## config.mk

```make
export PLATFORM = ihp-sg13g2
export DESIGN_NAME = plic_gateway
export DESIGN_NICKNAME = d
export VERILOG_FILES = /design/src/rtl/plic_gateway.sv
export SDC_FILE = /design/constraint.sdc
export NUM_CORES = 1
export LEC_CHECK = 0
export BUFFER_PORTS_ARGS = -buffer_cell sg13g2_buf_2
export CAP_MARGIN = 20
export CORE_AREA = 20 20 83 86
export DETAILED_ROUTE_END_ITERATION = 8
export DIE_AREA = 0 0 103 106
export PLACE_DENSITY = 0.49
export REMOVE_ABC_BUFFERS = 1
export SLEW_MARGIN = 20
export SYNTH_ARGS = -nofsm -noshare
export SYNTH_HDL_FRONTEND = slang
export SYNTH_SLANG_ARGS = --single-unit
```

## constraint.sdc

```tcl
create_clock -name clk_i -period 1.45 [get_ports clk_i]
set_input_delay 0.29 -clock clk_i [delete_from_list [all_inputs] [get_ports clk_i]]
set_output_delay 0.29 -clock clk_i [all_outputs]
set_load 0.1 [all_outputs]
```

## src/rtl/plic_gateway.sv

```systemverilog
// Per-source PLIC gateway: turns a raw device interrupt into a pending bit and
// runs the claim/complete handshake, with deferred-edge counting in edge mode.
module plic_gateway #(
    parameter logic [3:0] ID          = 4'd1,
    parameter int         EDGE_CNT_W  = 3,
    parameter int         SYNC_STAGES = 2
) (
    input  logic                  clk_i,
    input  logic                  rst_i,
    input  logic                  irq_i,
    input  logic                  edge_mode_i,
    input  logic                  claim_i,
    input  logic [3:0]            claim_id_i,
    input  logic                  complete_i,
    input  logic [3:0]            complete_id_i,
    output logic                  ip_o,
    output logic                  busy_o,
    output logic [EDGE_CNT_W-1:0] pend_cnt_o
);

    localparam logic [1:0] ST_IDLE    = 2'd0;
    localparam logic [1:0] ST_PENDING = 2'd1;
    localparam logic [1:0] ST_CLAIMED = 2'd2;

    localparam logic [EDGE_CNT_W-1:0] CNT_MAX = '1;

    logic [SYNC_STAGES-1:0] sync_q;
    logic                   irq_s;
    logic                   irq_s_q;
    logic                   rise;
    logic                   claim_hit;
    logic                   complete_hit;
    logic                   edge_inc;
    logic [1:0]             state_q;
    logic [1:0]             state_d;
    logic [EDGE_CNT_W-1:0]  cnt_q;
    logic [EDGE_CNT_W-1:0]  cnt_d;
    logic                   ip_q;
    logic                   busy_q;

    assign irq_s        = sync_q[SYNC_STAGES-1];
    assign rise         = irq_s & ~irq_s_q;
    assign claim_hit    = claim_i & (claim_id_i == ID) & (ID != 4'd0);
    assign complete_hit = complete_i & (complete_id_i == ID) & (ID != 4'd0);

    always_ff @(posedge clk_i or posedge rst_i) begin
        if (rst_i) begin
            sync_q  <= '0;
            irq_s_q <= 1'b0;
        end else begin
            sync_q  <= {sync_q[SYNC_STAGES-2:0], irq_i};
            irq_s_q <= irq_s;
        end
    end

    // Edges seen while the source is busy are deferred, saturating at CNT_MAX.
    assign edge_inc = edge_mode_i & rise & (cnt_q != CNT_MAX);

    always_comb begin
        state_d = state_q;
        cnt_d   = cnt_q;
        case (state_q)
            ST_IDLE: begin
                if (edge_mode_i) begin
                    if (rise) begin
                        state_d = ST_PENDING;
                    end else if (cnt_q != '0) begin
                        state_d = ST_PENDING;
                        cnt_d   = cnt_q - 1'b1;
                    end
                end else if (irq_s) begin
                    state_d = ST_PENDING;
                end
            end
            ST_PENDING: begin
                if (edge_inc) cnt_d = cnt_q + 1'b1;
                if (claim_hit) state_d = ST_CLAIMED;
            end
            ST_CLAIMED: begin
                if (edge_inc) cnt_d = cnt_q + 1'b1;
                if (complete_hit) state_d = ST_IDLE;
            end
            default: state_d = ST_IDLE;
        endcase
        if (!edge_mode_i) cnt_d = '0;
    end

    always_ff @(posedge clk_i or posedge rst_i) begin
        if (rst_i) begin
            state_q <= ST_IDLE;
            cnt_q   <= '0;
            ip_q    <= 1'b0;
            busy_q  <= 1'b0;
        end else begin
            state_q <= state_d;
            cnt_q   <= cnt_d;
            ip_q    <= (state_d == ST_PENDING);
            busy_q  <= (state_d == ST_CLAIMED);
        end
    end

    assign ip_o       = ip_q;
    assign busy_o     = busy_q;
    assign pend_cnt_o = cnt_q;

endmodule

```

==> results of run 1 <==
-- state kept, by name, indices dropped and copies added, names as in the netlist --
register	cells
pend_cnt_o	3
sync_q	2
busy_o	1
ip_o	1
irq_s_q	1
-- how the worst max path moves through the flow --
stage / from / endpoint / depth (start not counted)
after global placement: pend_cnt_o[0] / pend_cnt_o[2] / 5
after CTS: ip_o / ip_o / 1
final: ip_o / ip_o / 1
after detailed placement: claim_id_i[1] / busy_o / 5
after floorplan: ip_o / pend_cnt_o[2] / 4
after global routing: pend_cnt_o[1] / pend_cnt_o[1] / 1
-- cell usage after synthesis (2+ instances only) --
cell type  count  area (um^2)
dfrbpq_1       8          392
inv_1          6         32.7
nand2_1        5         36.3
a21oi_1        4         36.3
a221oi_1       3         43.5
nand3_1        3         27.2
and2_1         2         18.1
mux2_1         2         36.3
nand4_1        2         21.8
nor2_2         2         21.8
nor3_1         2         18.1
-- cells in the final DEF, fill, tap and decap left out --
cell type / count
buf_2: 21
dfrbpq_1: 8
inv_1: 6
nand2_1: 5
a21oi_1: 4
a221oi_1: 3
nand3_1: 3
nor2_2: 2
nand4_1: 2
nor3_1: 2
mux2_1: 2
and2_1: 2
nor4_1: 1
nor2_1: 1
xnor2_1: 1
nor2b_2: 1
xor2_1: 1
nand2b_1: 1
and4_1: 1
and2_2: 1
or2_1: 1
nand3b_1: 1
or3_1: 1
o21ai_1: 1
a22oi_1: 1
buf_1: 1
-- final cells by class --
class	instances	area, um^2
clock buffer	3	27.2
fill	262	2740
inverter	6	32.7
multi-input combinational	38	408
sequential	8	392
timing repair buffer	19	171
-- through the flow --
step                utilization [%]  worst slack, ps
finish                         27.3              506
CTS                            27.3              491
global route                   27.3              454
floorplan                         -              278
detailed placement             26.6              582
global placement               26.6              582
-- per-layer routing --
layer | vias up | GRT usage (%)
Metal1 | 236 | -
Metal2 | 185 | 4.14
Metal3 | 0 | 5.30
Metal4 | 0 | 0
Metal5 | - | 0
-- where the power goes --
part	switching, mW	internal (mW)
Clock	0.0482	0.0409
Sequential	0.0124	0.312
Combinational	0.0803	0.0399
-- cell families (layout without fill, tap and decap cells) --
logic type / after synthesis / in the layout / share of synthesized area, %
AND/OR/NAND/NOR: 25 / 25 / 28.7
AO/OA/AOI/OAI: 9 / 9 / 11.8
flip-flops: 8 / 8 / 46.3
buffers and inverters: 7 / 28 / 5.57
XOR/XNOR: 2 / 2 / 3.43
multiplexers: 2 / 2 / 4.28
==> results.md, run 1 <==
* CP endpoint kind: output pin
* Gate Count Post-Synth at 53
* CP max FO at 6
* Area grow syn2layout at 21.6%
* Cells after DPL at 71
* Reg-to-reg endpoint: pend_cnt_o[2]
* Final wirelength at 1700 um
* CTS Hold Bufs at 0
* Synth Cell Area at 847 um^2
* Hold crit path type: reg2reg
* PortBufs at 18
* Starting Density at 22.5%
* Crit path buffers/inverters at 1
* RSZ-0062 raised after global routing: false
* Clock Tree Root: buf_2
* Post-synthesis register bit count at 8
* Synth cell types at 25
* Clk buf depth at 2
* WL/cell at 23.0 um
* Post-Layout Cell Count at 74
* Routed vias at 421
* Top layer in use: Metal3
* CP peak stage delay at 250 ps
* Total GRT Usage at 2.42%
* Critical Path Start Type: flip-flop
* Hpwl dp at 1370 um
* Die ar. at 10900 um^2
* Crit-path cells: buf_2
* CTS tree: done
* Post-cts resize count at 0
* Max Cap Viol at 0
* Worst Hold End: sync_q[1]
* LEAKAGE at 175 nW
* Status: finished clean
* First-pass DRT Iterations at 4
* Fin crit share at 65.1%
* Main synth FF type: dfrbpq_1
* Peak VDD IR at 2.67 mV
* CTS sink count at 8
* Setup TNS Final at 0 ps
* DR DRC count at 0
* Max-fanout violation count at 0
* Critical-path top delay cell: dfrbpq_1
* Arr. time, crit path at 650 ps
* Worst r2r path cells at 5
* Initial antenna violation count at 0
* WHS at 199 ps
* Cell Rows at 16
* First-pass GRT wire length at 2790 um
* Fin nets at 90
* Final Critical Period at 944 ps
* Clk slew on worst S/H paths at 50 ps
* Worst R2R Start: pend_cnt_o[0]
* Largest net degree at the start of global routing at 9
* DR WL Metal3 at 1040 um
* GPL Wtd Cong at 0.570
* Final antenna-violating net count at 0
* DR iter-0 viols at 28
* Synthesized area per cell at 16.0 um^2
* # setup viols final at 0
* Sequential area share after synthesis at 46.3%
* Core area at 3770 um^2
* HP Start: sync_q[0]
* Hold Path Depth at 0
* Slew headroom at 90.8%
* Max frequency at 1060 MHz
* Pwr per Cell Area at 519 nW/um^2
* CTS Buf Count at 3
* Skew final at 3.86 ps
* Max Slew Vio Count at 0
* R2r setup slk at 570 ps
* CTS H-tree depth at 1
* Critical Path RT at 1160 ps
* Critical path class: reg2out
* # Post-CTS Setup Buffers at 0
* Skew-Pair Late Insertion Delay at 150 ps
* Slew @ Worst Pin at 230 ps
* N_diodes at 0
* GRT overflow at 0
* Total power at 534 uW
* DR vias/cell at 5.69
* Metal2 Wirelength at 661 um
* Ratio of cells with drive above 1 in the final layout at 33.8%
* Final Instance Area at 1030 um^2
* Vias in the first global route at 469
* Die Y at 106 um
* Post-DP Area at 1000 um^2
* CP top delay family: flip-flops
* Die width at 103 um
* Hold Fails Final Rpt at 0
* IO Pins at 19
* DR WL Metal4 at 0 um
* Number of synthesis warnings at 1
* Tapcells at 0
Note: power is estimated with default switching activity, not from simulation.
==> inputs of run 2 (changes only) <==
--- a/config.mk
+++ b/config.mk
@@ -5,12 +5,13 @@
 export SDC_FILE = /design/constraint.sdc
 export NUM_CORES = 1
 export LEC_CHECK = 0
+export ABC_AREA = 1
 export BUFFER_PORTS_ARGS = -buffer_cell sg13g2_buf_2
 export CAP_MARGIN = 20
 export CORE_AREA = 20 20 83 86
 export DETAILED_ROUTE_END_ITERATION = 8
 export DIE_AREA = 0 0 103 106
-export PLACE_DENSITY = 0.49
+export PLACE_DENSITY = 0.48
 export REMOVE_ABC_BUFFERS = 1
 export SLEW_MARGIN = 20
 export SYNTH_ARGS = -nofsm -noshare
==> constraint.sdc (replaced) <==
create_clock -name clk_i -period 0.92 [get_ports clk_i]
set_input_delay 0.184 -clock clk_i [delete_from_list [all_inputs] [get_ports clk_i]]
set_output_delay 0.184 -clock clk_i [all_outputs]
set_load 0.1 [all_outputs]
==> results.md, run 2 <==
* CP endpoint kind: output pin
* # Post-CTS Setup Buffers at 0
* Ratio of cells with drive above 1 in the final layout at 33.8%
* Clock Tree Root: buf_2
* Area grow syn2layout at 23.8%
* Clk buf depth at 2
* Skew final at 0.433 ps
* Hold Path Depth at 1
* Hold crit path type: in2reg
* DR iter-0 viols at 9
* Setup TNS Final at 0 ps
* Synth cell types at 17
* R2r setup slk at 100 ps
* Status: finished clean
* Critical Path RT at 740 ps
* CTS Buf Count at 3
* Top post-synthesis cells by count: nand2_1 (16), dfrbpq_1 (8), inv_1 (7), nor2_1 (5), o21ai_1 (4)
* Crit path buffers/inverters at 1
* Final Critical Period at 833 ps
* Hold Fails Final Rpt at 0
* Critical Path Start Type: flip-flop
* Die Y at 106 um
* CP peak stage delay at 250 ps
* WHS at 122 ps
* Max Cap Viol at 0
* Post-synthesis compound-gate area fraction at 7.47%
* Fillers at 287
* Arr. time, crit path at 650 ps
* Largest net degree at the start of global routing at 9
* Vias in the first global route at 375
* PortBufs at 18
* N_diodes at 0
* Fin nets at 93
* IO Pins at 19
* Die width at 103 um
* Final antenna-violating net count at 0
* CTS tree: done
* Peak VDD IR at 4.08 mV
* Clk slew on worst S/H paths at 40 ps
* Reg-to-reg endpoint: pend_cnt_o[2]
* Mux share of post-synthesis cell area at 0%
* Cell Rows at 16
* Die ar. at 10900 um^2
* Post-synthesis register bit count at 8
* Total power at 1.22 mW
* Worst r2r path cells at 6
* LEAKAGE at 172 nW
* Sequential area share after synthesis at 48.9%
* Tapcells at 0
* # setup viols final at 0
* WL/cell at 19.7 um
* Starting Density at 21.3%
* CTS H-tree depth at 1
* Pwr per Cell Area at 1230 nW/um^2
* Number of synthesis warnings at 1
* DR DRC count at 0
* Most numerous cell in the Yosys netlist: nand2_1
* Crit-path cells: buf_2
* CTS Hold Bufs at 0
* Max-fanout violation count at 0
* Worst Hold End: sync_q[0]
* Slew headroom at 91.2%
* Commonest cells after routing, fill and taps aside: buf_2 (21), nand2_1 (16), dfrbpq_1 (8)
* Initial antenna violation count at 0
* Simple-gate share of the synthesized area at 33.5%
* Hpwl dp at 1320 um
* Slew @ Worst Pin at 221 ps
* First-pass DRT Iterations at 4
* CTS sink count at 8
* Largest family of logic cells by synthesized area: simple AND/OR/NAND/NOR gates
* Critical path class: reg2out
* Total GRT Usage at 2.09%
* Final wirelength at 1510 um
* Max frequency at 1200 MHz
* Worst R2R Start: ip_o
* Routed vias at 380
* Xor/xnor share of the synthesized area at 5.43%
* Max FFs per register at 3
* CP top delay family: flip-flops
* Gate Count Post-Synth at 56
* Max Slew Vio Count at 0
* Yosys top cell by area: dfrbpq_1
* GRT overflow at 0
* Area taken by multi-input logic gates at 372 um^2
* Synth Cell Area at 802 um^2
* First-pass GRT wire length at 2330 um
* Core area at 3770 um^2
* CP max FO at 6
* Register area at 392 um^2
* RSZ-0062 raised after global routing: false
* Main synth FF type: dfrbpq_1
* Critical-path top delay cell: dfrbpq_1
* Post-synth top area share at 48.9%
* GPL Wtd Cong at 0.544
* Most common cell after layout, fill and taps aside: buf_2
* Fin crit share at 90.5%
* DR vias/cell at 4.94
* Skew-Pair Late Insertion Delay at 150 ps
* Synth top area cells: dfrbpq_1 (49%), nand2_1 (14%), inv_1 (4.8%)
* HP Start: irq_i
* Synthesized area per cell at 14.3 um^2
* Post-cts resize count at 0
run 2: cell count changes after synthesis, moves of 2 or more:
cell,previous run,this run
a21oi_1,4,1
a221oi_1,3,0
and2_1,2,0
mux2_1,2,0
nand2_1,5,16
nand4_1,2,0
nor2_1,1,5
nor3_1,2,0
o21ai_1,1,4
run 2: area by class of cell:
cell class              count  share of cell area (%)
flip-flops and latches      8                    39.5
clock buffers               3                    2.74
repair buffers             18                    16.5
multi-input cells          41                    37.5
inverters                   7                    3.84
run 2: per-stage QoR:
step	util [%]	instances	instance area, um^2	worst slack (ps)
floorplan	-	56	802	-198
finish	26.3	77	992	87.4
CTS	26.3	77	992	79.7
global route	26.3	77	992	21.7
detailed placement	25.6	74	965	114
global placement	25.6	74	965	101
run 2: per-layer routing:
metal / vias to the layer above / GRT usage (%) / wire [um]
Metal5: - / 0 / 0
Metal4: 0 / 0 / 5
Metal3: 2 / 3.39 / 641
Metal2: 155 / 5.24 / 868
Metal1: 223 / - / -
run 2: cell families (layout without fill, tap and decap cells):
family	count (synthesis)	after routing
compound gates	6	6
xor+xnor	3	3
buf+inv	7	28
flops	8	8
simple gates	32	32
run 2: worst max path at each step:
stage                       start            end  cells past startpoint
global placement             ip_o  pend_cnt_o[2]                      6
CTS                 pend_cnt_o[0]  pend_cnt_o[0]                      1
detailed placement           ip_o  pend_cnt_o[2]                      6
floorplan                    ip_o  pend_cnt_o[0]                      5
global route        pend_cnt_o[0]  pend_cnt_o[2]                      6
finish              pend_cnt_o[0]  pend_cnt_o[0]                      1
run 2: power by group:
part | internal [mW] | switching (mW) | total (mW)
registers | 0.552 | 0.0505 | 0.602
clock network | 0.0643 | 0.0673 | 0.132
logic | 0.139 | 0.350 | 0.489
